$ cat src/rtl/vend_ctrl.sv
// vend_ctrl: coin-credit vending sequencer with purchase, vend strobe and
// one-coin-at-a-time change/refund handshake.
module vend_ctrl #(
    parameter int PRICE0 = 3,
    parameter int PRICE1 = 6,
    parameter int PRICE2 = 8,
    parameter int PRICE3 = 12
) (
    input  logic       clk,
    input  logic       reset,
    input  logic       coin1_i,
    input  logic       coin5_i,
    input  logic       coin10_i,
    input  logic [1:0] sel_i,
    input  logic       buy_i,
    input  logic       cancel_i,
    input  logic       chg_ack_i,
    output logic [4:0] credit_o,
    output logic       vend_o,
    output logic       chg5_req_o,
    output logic       chg1_req_o,
    output logic       coin_rej_o,
    output logic       busy_o
);
    typedef enum logic [1:0] {COLLECT, VEND, CHANGE} state_t;

    state_t     state_q, state_d;
    logic [4:0] credit_q, credit_d;
    logic       coin_rej_q, coin_rej_d;
    logic [4:0] price, coin_val, chg_val;
    logic [5:0] coin_sum;
    logic       any_coin, multi, fits, cancel_ok, buy_ok;

    assign price     = sel_i == 2'd0 ? 5'(PRICE0) :
                       sel_i == 2'd1 ? 5'(PRICE1) :
                       sel_i == 2'd2 ? 5'(PRICE2) : 5'(PRICE3);
    assign coin_val  = coin10_i ? 5'd10 : coin5_i ? 5'd5 : coin1_i ? 5'd1 : 5'd0;
    assign any_coin  = coin1_i | coin5_i | coin10_i;
    assign multi     = (coin10_i & (coin5_i | coin1_i)) | (coin5_i & coin1_i);
    assign coin_sum  = {1'b0, credit_q} + {1'b0, coin_val};
    assign fits      = coin_sum <= 6'd31;
    assign cancel_ok = cancel_i && credit_q != 5'd0;
    assign buy_ok    = buy_i && credit_q >= price;
    assign chg_val   = credit_q >= 5'd5 ? 5'd5 : 5'd1;

    // Any coin not explicitly credited below is flagged for mechanical return.
    always_comb begin
        state_d    = state_q;
        credit_d   = credit_q;
        coin_rej_d = any_coin;
        case (state_q)
            COLLECT: begin
                if (cancel_ok) begin
                    state_d = CHANGE;
                end else if (buy_ok) begin
                    credit_d = credit_q - price;
                    state_d  = VEND;
                end else begin
                    if (any_coin && fits) credit_d = coin_sum[4:0];
                    coin_rej_d = any_coin && (multi || !fits);
                end
            end
            VEND:    state_d = credit_q != 5'd0 ? CHANGE : COLLECT;
            CHANGE: begin
                if (credit_q == 5'd0) begin
                    state_d = COLLECT;
                end else if (chg_ack_i) begin
                    credit_d = credit_q - chg_val;
                    state_d  = credit_d == 5'd0 ? COLLECT : CHANGE;
                end
            end
            default: state_d = COLLECT;
        endcase
    end

    always_ff @(posedge clk or posedge reset) begin
        if (reset) begin
            state_q    <= COLLECT;
            credit_q   <= 5'd0;
            coin_rej_q <= 1'b0;
        end else begin
            state_q    <= state_d;
            credit_q   <= credit_d;
            coin_rej_q <= coin_rej_d;
        end
    end

    assign credit_o   = credit_q;
    assign vend_o     = state_q == VEND;
    assign chg5_req_o = state_q == CHANGE && credit_q >= 5'd5;
    assign chg1_req_o = state_q == CHANGE && credit_q != 5'd0 && credit_q < 5'd5;
    assign coin_rej_o = coin_rej_q;
    assign busy_o     = state_q != COLLECT;
endmodule

$ cat config.mk
export PLATFORM = ihp-sg13g2
export DESIGN_NAME = vend_ctrl
export DESIGN_NICKNAME = d
export VERILOG_FILES = /design/src/rtl/vend_ctrl.sv
export SDC_FILE = /design/constraint.sdc
export NUM_CORES = 1
export LEC_CHECK = 0
export BUFFER_PORTS_ARGS = -buffer_cell sg13g2_buf_4
export CAP_MARGIN = 20
export CORE_AREA = 25 25 88 91
export DETAILED_ROUTE_END_ITERATION = 6
export DIE_AREA = 0 0 113 116
export PLACE_DENSITY = 0.6
export SLEW_MARGIN = 5
export SYNTH_ARGS = -nofsm -noshare
export SYNTH_HDL_FRONTEND = slang
export SYNTH_SLANG_ARGS = --single-unit
$ cat constraint.sdc
create_clock -name clk -period 2.1 [get_ports clk]
set_clock_uncertainty 0.1 [all_clocks]
set_input_delay 0.315 -clock clk [delete_from_list [all_inputs] [get_ports clk]]
set_output_delay 0.315 -clock clk [all_outputs]
set_load 0.005 [all_outputs]
$ cat ihp-sg13g2_excerpts/config.mk
# From ihp-sg13g2/config.mk (excerpt)
# The design's config.mk overrides what is set with ?=.
export DONT_USE_CELLS += \
sg13g2_lgcp_1 \
sg13g2_sighold \
sg13g2_slgcp_1 \
sg13g2_dfrbp_2
export IO_PLACER_V ?= Metal2
export IO_PLACER_H ?= Metal3
export MIN_ROUTING_LAYER    ?= Metal2
export MAX_ROUTING_LAYER    ?= Metal5
$ cat ihp-sg13g2_excerpts/tech.lef
# From ihp-sg13g2/lef/sg13g2_tech.lef (excerpt)
LAYER Metal1
  TYPE ROUTING ;
  DIRECTION HORIZONTAL ;
  PITCH 0.42 ;
  WIDTH 0.16 ;
END Metal1
LAYER Metal2
  TYPE ROUTING ;
  DIRECTION VERTICAL ;
  PITCH 0.48 ;
  WIDTH 0.20 ;
END Metal2
LAYER Metal3
  TYPE ROUTING ;
  DIRECTION HORIZONTAL ;
  PITCH 0.42 ;
  WIDTH 0.20 ;
END Metal3
LAYER Metal4
  TYPE ROUTING ;
  DIRECTION VERTICAL ;
  PITCH 0.48 ;
  WIDTH 0.20 ;
END Metal4
LAYER Metal5
  TYPE ROUTING ;
  DIRECTION HORIZONTAL ;
  PITCH 0.42 ;
  WIDTH 0.20 ;
END Metal5
# From ihp-sg13g2/lef/sg13g2_stdcell.lef (excerpt)
SITE CoreSite
  CLASS CORE ;
  SIZE 0.48 BY 3.78 ;
END CoreSite
$ cat ihp-sg13g2_excerpts/setRC.tcl
# From ihp-sg13g2/setRC.tcl (excerpt)
# Resistance in kohm and capacitance in pF, per um of wire. Final timing uses extracted values instead.
set_layer_rc -layer Metal2 -resistance 2.53519E-03 -capacitance 1.69121E-04
set_layer_rc -layer Metal3 -resistance 1.54329E-03 -capacitance 1.82832E-04
set_layer_rc -layer Metal4 -resistance 6.31424E-04 -capacitance 1.66454E-04
set_layer_rc -layer Metal5 -resistance 6.84051E-04 -capacitance 8.57431E-05
set_wire_rc -signal -resistance 2.07259E-03 -capacitance 1.73072E-04
set_wire_rc -clock -resistance 2.48603E-03 -capacitance 1.44812E-04
$ cat ihp-sg13g2_excerpts/cells.lib
/* Excerpt of the cell library that the flow read, with its values unchanged. Cells: for some kinds
   of gate, the type with the most instances after synthesis of the first run. Some cells of the
   worst setup path after layout of the first run are included. Delay tables are given for some arcs
   of that path, cut to the rows and columns near its slews and loads. Where several tables fit an
   arc's edges, the slowest sets its delay; tables that set no delay on this path are left out.
   Everything else is left out. */
/* ihp-sg13g2/lib/sg13g2_stdcell_typ_1p20V_25C.lib */
library (sg13g2_stdcell_typ_1p20V_25C) {
  delay_model : table_lookup;
  capacitive_load_unit (1,pf);
  leakage_power_unit : "1pW";
  time_unit : "1ns";
  voltage_unit : "1V";
  input_threshold_pct_fall : 50;
  input_threshold_pct_rise : 50;
  nom_temperature : 25;
  nom_voltage : 1.2;
  output_threshold_pct_fall : 50;
  output_threshold_pct_rise : 50;
  slew_lower_threshold_pct_fall : 20;
  slew_lower_threshold_pct_rise : 20;
  slew_upper_threshold_pct_fall : 80;
  slew_upper_threshold_pct_rise : 80;
  operating_conditions (sg13g2_stdcell_typ_1p20V_25C) {
    process : 1;
    temperature : 25;
    voltage : 1.2;
  }
  lu_table_template (TIMING_DELAY_7x7ds1) {
    variable_1 : input_net_transition;
    variable_2 : total_output_net_capacitance;
  }
  cell (sg13g2_a21oi_1) {
    area : 9.072;
    cell_leakage_power : 114.477;
    pin (Y) {
      direction : "output";
      function : "!((A1*A2)+B1)";
      max_capacitance : 0.3;
    }
    pin (A1) {
      direction : "input";
      capacitance : 0.00301392;
    }
    pin (A2) {
      direction : "input";
      capacitance : 0.00304949;
    }
    pin (B1) {
      direction : "input";
      capacitance : 0.00287829;
    }
  }
  cell (sg13g2_a221oi_1) {
    area : 14.5152;
    pin (Y) {
      direction : "output";
      function : "!((A1*A2)+(B1*B2)+C1)";
      max_capacitance : 0.3;
      timing () {
        related_pin : "A1";
        timing_sense : negative_unate;
        timing_type : combinational;
        when : "(A2 * B1 * !B2 * !C1)";
        cell_rise (TIMING_DELAY_7x7ds1) {
          index_1 ("0.0186, 0.0966");
          index_2 ("0.0234, 0.039");
          values ( \
            "0.30735, 0.444921", \
            "0.3378, 0.475713" \
          );
        }
      }
    }
    pin (A1) {
      direction : "input";
      capacitance : 0.00296655;
    }
    pin (A2) {
      direction : "input";
      capacitance : 0.00300247;
    }
    pin (B1) {
      direction : "input";
      capacitance : 0.00292453;
    }
    pin (B2) {
      direction : "input";
      capacitance : 0.00302059;
    }
    pin (C1) {
      direction : "input";
      capacitance : 0.0028559;
    }
  }
  cell (sg13g2_buf_1) {
    area : 7.2576;
    pin (X) {
      direction : "output";
      function : "A";
      max_capacitance : 0.3;
      timing () {
        related_pin : "A";
        timing_sense : positive_unate;
        timing_type : combinational;
        cell_fall (TIMING_DELAY_7x7ds1) {
          index_1 ("0.0186, 0.0966, 0.174");
          index_2 ("0.001, 0.0234, 0.039");
          values ( \
            "0.0526983, 0.107891, 0.142774", \
            "0.0854813, 0.142136, 0.177085", \
            "0.105421, 0.163464, 0.198522" \
          );
        }
      }
    }
    pin (A) {
      direction : "input";
      capacitance : 0.00226339;
    }
  }
  cell (sg13g2_dfrbpq_1) {
    area : 48.9888;
    pin (Q) {
      direction : "output";
      function : "IQ";
      max_capacitance : 0.3;
      timing () {
        related_pin : "CLK";
        timing_sense : non_unate;
        timing_type : rising_edge;
        cell_fall (TIMING_DELAY_7x7ds1) {
          index_1 ("0.0186, 0.0966");
          index_2 ("0.001, 0.0234, 0.039");
          values ( \
            "0.154285, 0.209118, 0.243731", \
            "0.191894, 0.246853, 0.281603" \
          );
        }
      }
    }
    pin (CLK) {
      direction : "input";
      capacitance : 0.00276968;
    }
    pin (D) {
      direction : "input";
      capacitance : 0.00141962;
    }
    pin (RESET_B) {
      direction : "input";
      capacitance : 0.00508666;
    }
    ff (IQ,IQN) {
      clear : "RESET_B'";
      clocked_on : "CLK";
      next_state : "D";
    }
  }
  cell (sg13g2_nand2_1) {
    area : 7.2576;
    cell_leakage_power : 81.2456;
    pin (Y) {
      direction : "output";
      function : "!(A*B)";
      max_capacitance : 0.3;
    }
    pin (A) {
      direction : "input";
      capacitance : 0.00288593;
    }
    pin (B) {
      direction : "input";
      capacitance : 0.00297812;
    }
  }
  cell (sg13g2_nand2_2) {
    area : 10.8864;
    pin (Y) {
      direction : "output";
      function : "!(A*B)";
      max_capacitance : 0.6;
      timing () {
        related_pin : "A";
        timing_sense : negative_unate;
        timing_type : combinational;
        cell_fall (TIMING_DELAY_7x7ds1) {
          index_1 ("0.0966, 0.174");
          index_2 ("0.001, 0.0468");
          values ( \
            "0.0486642, 0.169885", \
            "0.0604594, 0.205843" \
          );
        }
      }
    }
    pin (A) {
      direction : "input";
      capacitance : 0.00559162;
    }
    pin (B) {
      direction : "input";
      capacitance : 0.00571313;
    }
  }
  cell (sg13g2_nor2_1) {
    area : 7.2576;
    cell_leakage_power : 82.9235;
    pin (Y) {
      direction : "output";
      function : "!(A+B)";
      max_capacitance : 0.3;
    }
    pin (A) {
      direction : "input";
      capacitance : 0.00304068;
    }
    pin (B) {
      direction : "input";
      capacitance : 0.00291906;
    }
  }
  cell (sg13g2_o21ai_1) {
    area : 9.072;
    cell_leakage_power : 126.64;
    pin (Y) {
      direction : "output";
      function : "!((A1+A2)*B1)";
      max_capacitance : 0.3;
    }
    pin (A1) {
      direction : "input";
      capacitance : 0.00337155;
    }
    pin (A2) {
      direction : "input";
      capacitance : 0.0033406;
    }
    pin (B1) {
      direction : "input";
      capacitance : 0.00320963;
    }
  }
}
-- Cells and area after synthesis of the first run, for the excerpt's cell types
- cells by type (cell type ; number ; total area (µm²)):
    a21oi_1 ; 19 ; 172.4
    o21ai_1 ; 17 ; 154.2
    nor2_1 ; 13 ; 94.3
    nand2_1 ; 9 ; 65.3
    dfrbpq_1 ; 8 ; 391.9
    a221oi_1 ; 2 ; 29.0
    nand2_2 ; 1 ; 10.9
    types not in the excerpt (19) ; 56 ; 618.5
    total ; 125 ; 1536.6

-- Slew, load and delay along the final worst setup path of the first run
Loads are pin plus wire capacitance. Wire resistance can move a delay away from a plain table lookup.
- kind: reg-to-reg
- clock arrival at the launching flip-flop: 0.1427 ns
- arcs (cell type ; timing arc ; edges ; wire delay to the input (ns) ; input slew (ns) ; fanout ; load capacitance (pF) ; cell delay (ns) ; output arrival (ns)):
    dfrbpq_1 ; CLK to Q ; rise to fall ; 0.0000 ; 0.0408 ; 6 ; 0.0294 ; 0.2328 ; 0.3756
    buf_1 ; A to X ; fall to fall ; 0.0006 ; 0.0958 ; 6 ; 0.0275 ; 0.1508 ; 0.5269
    nor2_2 ; B to Y ; fall to rise ; 0.0003 ; 0.0915 ; 6 ; 0.0319 ; 0.1563 ; 0.6835
    nand2_2 ; A to Y ; rise to fall ; 0.0005 ; 0.1489 ; 4 ; 0.0170 ; 0.1046 ; 0.7886
    a21o_1 ; A2 to X ; fall to fall ; 0.0002 ; 0.0804 ; 1 ; 0.0072 ; 0.1433 ; 0.9322
    a221oi_1 ; A1 to Y ; fall to rise ; 0.0001 ; 0.0393 ; 7 ; 0.0305 ; 0.3781 ; 1.3104
    a21oi_1 ; A1 to Y ; rise to fall ; 0.0002 ; 0.4308 ; 1 ; 0.0040 ; 0.1476 ; 1.4582
    a21oi_1 ; B1 to Y ; fall to rise ; 0.0000 ; 0.1061 ; 1 ; 0.0030 ; 0.0862 ; 1.5444
- data arrival time: 1.5444 ns
- required time: 2.0184 ns
- path slack: 0.4740 ns

==> results of run 1 <==
cells in the mapped netlist:
library cell and number:
a21oi_1 19, o21ai_1 17, nor2_1 13, nand2_1 9
a21o_1 8, dfrbpq_1 8, inv_1 8, nor2b_1 6
a22oi_1 5, buf_8 4, nand2b_1 4, nand3_1 3
nor3_1 3, a221oi_1 2, buf_2 2, nand4_1 2
or2_1 2, xnor2_1 2, a21oi_2 1, and3_1 1
nand2_2 1, nand2b_2 1, nand3b_1 1, nor2_2 1
nor3_2 1, nor4_1 1
per-layer routing:
metal   share of wire [%]  global-route usage (%)  vias up
Metal5                  0                       0        -
Metal4                2.7                       0        0
Metal3                 45                    5.49       18
Metal2                 52                    8.97      450
Metal1                  -                       -      496
stage by stage:
| stage | utilization (%) | area, um2 |
|---|---|---|
| after floorplan | - | 1540 |
| after global placement | 43.7 | 1750 |
| final | 44.3 | 1780 |
| after detailed placement | 43.7 | 1750 |
| after global routing | 44.3 | 1780 |
| after CTS | 44.3 | 1780 |
area by class of cell:
type | instances | area, um2
fill | 275 | 2230
multi-input combinational | 103 | 989
sequential | 8 | 392
timing repair buffer | 26 | 327
inverter | 8 | 43.5
clock buffer | 3 | 27.2
kinds of logic after synthesis:
group                  Yosys count
XOR/XNOR                         2
AO/OA/AOI/OAI                   52
AND/OR/NAND/NOR                 49
flip-flops                       8
buffers and inverters           14
how the worst max path moves through the flow:
stage,to,slack (ps)
6_report,credit_o[4],470
5_1_grt,credit_o[4],300
4_1_cts,credit_o[4],480
3_5_place_dp,credit_o[4],480
3_3_place_gp,credit_o[1],510
2_1_floorplan,credit_o[1],760
power groups by stage:
stage / registers (mW) / clock network [mW] / logic (mW)
global placement: 0.357 / 0 / 0.574
detailed placement: 0.355 / 0 / 0.580
finish: 0.352 / 0.0562 / 0.577
CTS: 0.353 / 0.0562 / 0.583
floorplan: 0.331 / 0 / 0.457
global route: 0.363 / 0.0630 / 0.649
registers in the layout (all words and copies together) (netlist names):
name and flops:
credit_o 5, coin_rej_o 1, state_q 2
==> impl_metrics.env, run 1 <==
export IMPL_run_status="completed"
export IMPL_r2r_start="credit_o[3]"
export IMPL_first_pass_iters=4
export IMPL_min_to="state_q[1]"
export IMPL_dp_cells=145
export IMPL_relSlewSlack_pct=82.8
export IMPL_cts_buffer_depth=2
export IMPL_drv_slew=0
export IMPL_r2r_end="credit_o[4]"
export IMPL_start_util_pct=38.3
export IMPL_critPathLaunch="credit_o[3]"
export IMPL_synth_seq_cells=8
export IMPL_r2r_cells=7
export IMPL_drv_fanout=0
export IMPL_htree_levels=1
export IMPL_cts_resized_gates=0
export IMPL_crit_path_end_kind="flip-flop"
export IMPL_cts_clk_slew_worst_paths_ps=40
export IMPL_die_area_um2=13100
export IMPL_power_net_switching_mw=0.400
export IMPL_first_global_vias=927
export IMPL_diodes=0
export IMPL_max_stage_delay_ps=380
export IMPL_std_cell_rows=17
export IMPL_via_per_inst=6.51
export IMPL_wl_metal3_mm=1.53
export IMPL_place_hpwl_mm=2.87
export IMPL_total_power_mw=0.985
export IMPL_drive_above_1_share_pct=18.2
export IMPL_yosysTopAreaCellShare_pct=25.5
export IMPL_synth_distinct_cells=26
export IMPL_die_x_um=113
export IMPL_crit_arrival_ps=1540
export IMPL_synthTopCellsByArea="dfrbpq_1 (26%), a21oi_1 (11%), o21ai_1 (10%), a21o_1 (6.6%), buf_8 (6.1%)"
export IMPL_grt_pass1_wl_mm=5.37
export IMPL_wl_metal4_um=93
export IMPL_drt_drc_violations_left=0
export IMPL_period_needed_ps=1630
export IMPL_finalSetupViolCount=0
export IMPL_die_y_um=116
export IMPL_synth_warnings=1
export IMPL_netSwitchingFraction_pct=40.6
export IMPL_timing_final_ws_setup_ps=474
export IMPL_synth_mux_area_share_pct=0
export IMPL_worstPathRequired_ps=2020
export IMPL_cp_depth=7
export IMPL_holdWs_ps=267
export IMPL_yosys_area_share_simple_pct=28.2
export IMPL_root_buffer="buf_2"
export IMPL_numPortBuffers=19
export IMPL_hold_class="reg2reg"
export IMPL_fin_cells=148
export IMPL_hold_start="state_q[1]"
export IMPL_ant_nets=0
export IMPL_cp_start_kind="flip-flop"
export IMPL_clock_sinks=8
export IMPL_ioPinCount=20
export IMPL_crit_slowest_cell="a221oi_1"
export IMPL_overflow=0
export IMPL_gp_congestion=0.503
export IMPL_seqPwrFrac_pct=35.7
export IMPL_grt_max_degree=9
export IMPL_worstPathCellList="buf_1 > nor2_2 > nand2_2 > a21o_1 > a221oi_1 > a21oi_1 > a21oi_1"
export IMPL_max_cap_violations=0
export IMPL_fin_nets=160
export IMPL_path_buf_inv=1
export IMPL_clock_latency_ps=150
export IMPL_avgSynthCellArea_um2=12.3
export IMPL_hold_viol=0
export IMPL_synth_compound_area_share_pct=34.2
export IMPL_max_vdd_ir_drop_mv=3.87
export IMPL_reg2reg_slack_ps=470
export IMPL_p_clk_share_pct=5.7
export IMPL_yosys_area_top_type="dfrbpq_1"
export IMPL_holdPathStages=1
export IMPL_dr_first_iter_drc_count=82
export IMPL_synth_comb_area_leader="compound AO/OA/AOI/OAI gates"
export IMPL_vias=964
export IMPL_final_cell_mix="a21oi_1 (19), buf_4 (19), o21ai_1 (17)"
export IMPL_numCtsBuffers=3
export IMPL_fin_crit_sh_pct=77.4
export IMPL_cp_common_cell="a21oi_1"
export IMPL_cts_hold_buf=0
export IMPL_pwr_share_comb_pct=58.6
export IMPL_synth_area_um2=1540
export IMPL_drt_total_wl_mm=3.39
export IMPL_synth_xor_area_share_pct=1.89
export IMPL_syn_inst=125
export IMPL_drt_metal2_wl_mm=1.77
export IMPL_synth_nets=135
export IMPL_dp_slack_ps=476
export IMPL_crit_fanout=7
export IMPL_worstSetupPathType="reg2reg"
export IMPL_worst_pin_slew_ps=431
export IMPL_power_internal_mw=0.585
export IMPL_synth_seq_area_share_pct=25.5
export IMPL_worst_path_dominant_cell_family="compound AO/OA/AOI/OAI gates"
export IMPL_p_leak_nw=144
export IMPL_cts_tree="built"
export IMPL_power_density_nw_per_um2=554
export IMPL_antenna_found_initial=0
export IMPL_rsz0062_at_grt="no"
export IMPL_gr_usage_all_layers_pct=3.53
export IMPL_synthToLayoutAreaGrowth_pct=15.7
export IMPL_tns_ps=0
export IMPL_coreArea_um2=4010
export IMPL_tap_cell_count=0
export IMPL_cts_setup_buffers=0
export IMPL_avgRoutedWirePerCell_um=22.9
export IMPL_max_freq_ghz=0.615
Power figures use the tool's default switching activity.
==> run 2: changes to the inputs <==
--- a/config.mk
+++ b/config.mk
@@ -10,7 +10,7 @@
 export CORE_AREA = 25 25 88 91
 export DETAILED_ROUTE_END_ITERATION = 6
 export DIE_AREA = 0 0 113 116
-export PLACE_DENSITY = 0.6
+export PLACE_DENSITY = 0.62
 export SLEW_MARGIN = 5
 export SYNTH_ARGS = -nofsm -noshare
 export SYNTH_HDL_FRONTEND = slang
==> constraint.sdc (replaced) <==
create_clock -name clk -period 1.4 [get_ports clk]
set_clock_uncertainty 0.1 [all_clocks]
set_input_delay 0.21 -clock clk [delete_from_list [all_inputs] [get_ports clk]]
set_output_delay 0.21 -clock clk [all_outputs]
set_load 0.005 [all_outputs]
==> run 2 against run 1 <==
The run now ends with negative setup slack unresolved. First-iteration DRC count fell by 18%. Hold slack got worse by 100 ps. Flip-flop and latch count is the same. Critical path depth rose by 1. Wire length grew 15%. Global-route usage is 0.34 points higher. Critical path type unchanged.
==> impl_metrics.env, run 2 (synthesized netlist as in run 1, its figures left out) <==
export IMPL_place_hpwl_mm=3.07
export IMPL_gp_congestion=0.500
export IMPL_via_per_inst=6.26
export IMPL_numPortBuffers=19
export IMPL_drv_slew=0
export IMPL_vias=1058
export IMPL_cts_buffer_depth=2
export IMPL_worst_pin_slew_ps=241
export IMPL_antenna_found_initial=0
export IMPL_run_status="finished, violations left"
export IMPL_cts_hold_buf=0
export IMPL_cts_clk_slew_worst_paths_ps=60
export IMPL_ioPinCount=20
export IMPL_coreArea_um2=4010
export IMPL_period_needed_ps=1420
export IMPL_rsz0062_at_grt="yes"
export IMPL_die_y_um=116
export IMPL_clock_latency_ps=160
export IMPL_cp_start_kind="flip-flop"
export IMPL_htree_levels=1
export IMPL_holdWs_ps=162
export IMPL_worstSetupPathType="reg2reg"
export IMPL_worstPathRequired_ps=1330
export IMPL_cts_tree="built"
export IMPL_clock_sinks=8
export IMPL_p_leak_nw=137
export IMPL_die_area_um2=13100
export IMPL_num_fill_cells=252
export IMPL_grt_max_degree=9
export IMPL_tns_ps=-24.0
export IMPL_finalSetupViolCount=1
export IMPL_start_util_pct=38.3
export IMPL_synthToLayoutAreaGrowth_pct=29.3
export IMPL_first_pass_iters=4
export IMPL_final_cell_mix="buf_1 (23), buf_4 (21), a21oi_1 (17), o21ai_1 (17), nor2_1 (13)"
export IMPL_crit_fanout=8
export IMPL_relSlewSlack_pct=90.4
export IMPL_drt_total_wl_mm=3.90
export IMPL_violations="negative setup slack"
export IMPL_gr_usage_all_layers_pct=3.87
export IMPL_ant_nets=0
export IMPL_grt_pass1_wl_mm=5.82
export IMPL_layout_commonest_cell="buf_1"
export IMPL_fin_area_um2=1990
export IMPL_overflow=0
export IMPL_drt_drc_violations_left=0
export IMPL_placed_cell_area_um2=1840
export IMPL_max_freq_ghz=0.702
export IMPL_dr_first_iter_drc_count=67
export IMPL_largest_register_ffs=5
export IMPL_hold_class="in2reg"
export IMPL_crit_path_end_kind="flip-flop"
export IMPL_max_cap_violations=0
export IMPL_hold_viol=0
export IMPL_avgRoutedWirePerCell_um=23.0
export IMPL_total_power_mw=1.66
export IMPL_timing_final_ws_setup_ps=-24.0
export IMPL_std_cell_rows=17
export IMPL_power_density_nw_per_um2=837
export IMPL_max_vdd_ir_drop_mv=4.06
export IMPL_crit_arrival_ps=1360
export IMPL_fin_cells=169
export IMPL_diodes=0
export IMPL_drive_above_1_share_pct=23.7
export IMPL_drv_fanout=0
export IMPL_numCtsBuffers=3
export IMPL_first_global_vias=998
export IMPL_die_x_um=113
export IMPL_tap_cell_count=0
export IMPL_fin_crit_sh_pct=102
export IMPL_fin_nets=181
export IMPL_dp_cells=157
export IMPL_root_buffer="buf_2"
-- run 2: changes by cell type in the layout (fill, tap and decap cells not counted) --
cell,change
a21oi_2,+2
nor4_2,+1
nand2b_1,-1
a21oi_1,-2
nand2_2,+1
buf_2,+3
nand2b_2,+1
buf_1,+16
dfrbpq_1,-3
dfrbpq_2,+3
buf_4,+2
nand2_1,-1
nor4_1,-1
-- run 2: per-stage QoR --
stage               setup slack, ps  util [%]
floorplan                       121         -
global route                  -67.0      49.5
detailed placement            -1.91      46.0
global placement               13.0      46.0
finish                        -24.0      49.5
CTS                            8.97      47.6
-- run 2: area by class of cell --
cell class,count,area (um2),area share [%]
Clock buffer,3,27.2,1.37
Inverter,8,43.5,2.19
Multi-Input combinational cell,103,1020,51.3
Sequential cell,8,397,20.0
Timing Repair Buffer,47,499,25.1
-- run 2: worst max-delay path, cell delays in order (launching register included) --
cell and delay [ps]:
dfrbpq_2 220, buf_2 90, nor3_2 120, nand2_2 90, a21o_1 140, a221oi_1 160, buf_2 170, o21ai_1 100
xnor2_1 120
-- run 2: repair_timing --
item                                    in CTS  in global routing
endpoints found under the setup margin       2                  6
pin swaps                                    2                  4
setup buffers                                5                  4
gates resized for setup                      2                 10
hold endpoints to repair                     0                  0
-- run 2: power by group --
group          internal (mW)  switching, mW  total (mW)
registers              0.445         0.0675       0.512
clock network         0.0425         0.0543      0.0969
logic                  0.490          0.563        1.05
-- run 2: worst paths after layout --
| kind | startpoint | to | slack, ps | depth (start not counted) |
|---|---|---|---|---|
| max | credit_o[2] | credit_o[1] | -20 | 8 |
| min | cancel_i | state_q[1] | 160 | 3 |
| max reg2reg | credit_o[2] | credit_o[1] | -20 | 8 |
| min reg2reg | state_q[1] | state_q[1] | 290 | 1 |
| max in group asynchronous | reset | coin_rej_o | 820 | 2 |
| min in group asynchronous | reset | credit_o[0] | 350 | 2 |
-- run 2: routing by layer --
layer,track usage [%],wire length (um)
Metal4,0,119
Metal5,0,2
Metal3,6.13,1710
Metal2,9.67,2060
==> run 3: changes to the inputs <==
--- a/config.mk
+++ b/config.mk
@@ -5,12 +5,13 @@
 export SDC_FILE = /design/constraint.sdc
 export NUM_CORES = 1
 export LEC_CHECK = 0
+export ABC_AREA = 1
 export BUFFER_PORTS_ARGS = -buffer_cell sg13g2_buf_4
 export CAP_MARGIN = 20
 export CORE_AREA = 25 25 88 91
 export DETAILED_ROUTE_END_ITERATION = 6
 export DIE_AREA = 0 0 113 116
-export PLACE_DENSITY = 0.62
+export PLACE_DENSITY_LB_ADDON = 0.05
 export SLEW_MARGIN = 5
 export SYNTH_ARGS = -nofsm -noshare
 export SYNTH_HDL_FRONTEND = slang
==> constraint.sdc (replaced) <==
create_clock -name clk -period 1.4 [get_ports clk]
set_clock_uncertainty 0.1 [all_clocks]
set_input_delay 0.14 -clock clk [delete_from_list [all_inputs] [get_ports clk]]
set_output_delay 0.14 -clock clk [all_outputs]
set_load 0.005 [all_outputs]
==> run 3 against run 2 <==
The flow now finishes without violations. Largest cell class unchanged. Flip-flop and latch count unchanged. Hold slack got worse by 42 ps. First-iteration DRC count shrank 19%.
==> impl_metrics.env, run 3 <==
export IMPL_run_status="completed"
export IMPL_antenna_found_initial=0
export IMPL_fin_crit_sh_pct=95.1
export IMPL_clock_sinks=8
export IMPL_std_cell_rows=17
export IMPL_drv_slew=0
export IMPL_worst_pin_slew_ps=241
export IMPL_first_global_vias=966
export IMPL_placed_cell_area_um2=1880
export IMPL_vias=1032
export IMPL_drt_drc_violations_left=0
export IMPL_cts_clk_slew_worst_paths_ps=60
export IMPL_coreArea_um2=4010
export IMPL_tap_cell_count=0
export IMPL_synth_warnings=1
export IMPL_rsz0062_at_grt="yes"
export IMPL_max_cap_violations=0
export IMPL_p_leak_nw=130
export IMPL_ant_nets=0
export IMPL_root_buffer="buf_2"
export IMPL_syn_inst=139
export IMPL_dr_first_iter_drc_count=54
export IMPL_crit_path_end_kind="flip-flop"
export IMPL_synth_distinct_cells=22
export IMPL_diodes=0
export IMPL_hold_viol=0
export IMPL_ys_flop_type="dfrbpq_1"
export IMPL_avgRoutedWirePerCell_um=19.4
export IMPL_period_needed_ps=1330
export IMPL_overflow=0
export IMPL_via_per_inst=5.38
export IMPL_finalSetupViolCount=0
export IMPL_fin_util_pct=51.9
export IMPL_place_hpwl_mm=2.98
export IMPL_start_util_pct=37.6
export IMPL_synth_top_cells_by_count="nand2_1 (37), inv_1 (17), nand3_1 (16), a21oi_1 (10), nor2_1 (10)"
export IMPL_cp_start_kind="flip-flop"
export IMPL_die_area_um2=13100
export IMPL_gr_usage_all_layers_pct=3.88
export IMPL_numCtsBuffers=3
export IMPL_cts_hold_buf=0
export IMPL_yosys_area_top_type="dfrbpq_1"
export IMPL_total_power_mw=1.92
export IMPL_crit_arrival_ps=1270
export IMPL_fin_nets=204
export IMPL_synth_most_common_cell="nand2_1"
export IMPL_die_y_um=116
export IMPL_final_cell_mix="nand2_1 (35), buf_1 (29), buf_4 (19)"
export IMPL_synth_area_um2=1510
export IMPL_synth_seq_cells=8
export IMPL_hold_class="in2reg"
export IMPL_largest_register_ffs=5
export IMPL_drt_total_wl_mm=3.73
export IMPL_tns_ps=0
export IMPL_first_pass_iters=4
export IMPL_worstPathRequired_ps=1330
export IMPL_grt_max_degree=9
export IMPL_layout_commonest_cell="nand2_1"
export IMPL_gp_congestion=0.484
export IMPL_relSlewSlack_pct=90.4
export IMPL_clock_latency_ps=160
export IMPL_max_vdd_ir_drop_mv=8.62
export IMPL_grt_pass1_wl_mm=5.74
export IMPL_drv_fanout=0
export IMPL_max_freq_ghz=0.751
export IMPL_fin_area_um2=2080
export IMPL_die_x_um=113
export IMPL_crit_fanout=6
export IMPL_synthToLayoutAreaGrowth_pct=37.9
export IMPL_yosysTopAreaCellShare_pct=26.0
export IMPL_drive_above_1_share_pct=25.5
export IMPL_cts_tree="built"
export IMPL_synthTopCellsByArea="dfrbpq_1 (26%), nand2_1 (18%), nand3_1 (9.6%), inv_1 (6.1%), a21oi_1 (6.0%)"
export IMPL_avgSynthCellArea_um2=10.8
export IMPL_cts_buffer_depth=2
export IMPL_power_density_nw_per_um2=925
export IMPL_numPortBuffers=19
export IMPL_synth_nets=149
export IMPL_htree_levels=1
export IMPL_synth_seq_area_share_pct=26.0
export IMPL_worstSetupPathType="reg2reg"
export IMPL_ioPinCount=20
run 3: cell count changes after synthesis, moves of 4 or more:
cell / delta
a21oi_1: -9
nand3_1: +13
a21o_1: -6
buf_8: -4
nand2_1: +28
inv_1: +9
a22oi_1: -4
o21ai_1: -12
nor2b_1: -4
xnor2_1: +4
nand2_2: +4
run 3: kinds of logic (layout without fill, tap and decap cells):
logic type | count (synthesis) | count (layout) | synth area share, %
and+or+nand+nor | 83 | 83 | 45.7
AOI/OAI and AO/OA | 18 | 18 | 11.4
buffers and inverters | 21 | 74 | 8.18
DFF | 8 | 8 | 26.0
xor gates and xnor gates | 9 | 9 | 8.66
run 3: report_power, final:
part,internal [mW],switching (mW),total (mW)
Clock,0.0424,0.0511,0.0936
Sequential,0.471,0.0761,0.547
Combinational,0.601,0.682,1.28
Total,1.11,0.809,1.92
run 3: worst max-delay path: stages, from the launching register on:
cell,delay [ps]
dfrbpq_2,230
inv_4,40
nand2_1,50
nand3_1,120
nand2_2,70
nand2_2,50
nand3_1,60
nand2_2,110
nand2_2,50
nor2_2,40
nor2b_2,110
buf_1,110
nand2_2,50
nand2_1,30
run 3: final timing paths:
kind	start	endpoint	slack [ps]	cells past startpoint
max	credit_o[1]	credit_o[1]	70	13
min	chg_ack_i	state_q[0]	120	4
max reg2reg	credit_o[1]	credit_o[1]	70	13
min reg2reg	credit_o[1]	credit_o[1]	250	2
max in group asynchronous	reset	credit_o[3]	880	2
min in group asynchronous	reset	credit_o[4]	280	2
run 3: what timing repair did:
item,4_1_cts,5_1_grt
endpoints found under the setup margin,4,8
pin swaps,0,9
gates resized for setup,2,13
setup buffers,0,19
run 3: stage by stage:
stage	hold slack, ps	setup WS [ps]	instances
final	121	68.7	192
after global routing	129	-64.3	192
after CTS	132	12.3	174
after detailed placement	266	-18.7	171
after global placement	263	-28.3	171
after floorplan	195	103	139
run 3: final cells by class:
| type | instances | area (um2) |
|---|---|---|
| Clock buffer | 3 | 27.2 |
| Fill cell | 257 | 1930 |
| Inverter | 20 | 123 |
| Multi-Input combinational cell | 110 | 1020 |
| Sequential cell | 8 | 397 |
| Timing Repair Buffer | 51 | 513 |
run 3: layer usage:
| metal | vias up | global-route usage (%) | routed length [um] |
|---|---|---|---|
| Metal5 | - | 0 | 0 |
| Metal4 | 0 | 0 | 150 |
| Metal3 | 28 | 6.08 | 1640 |
| Metal2 | 447 | 9.81 | 1940 |
| Metal1 | 557 | - | - |
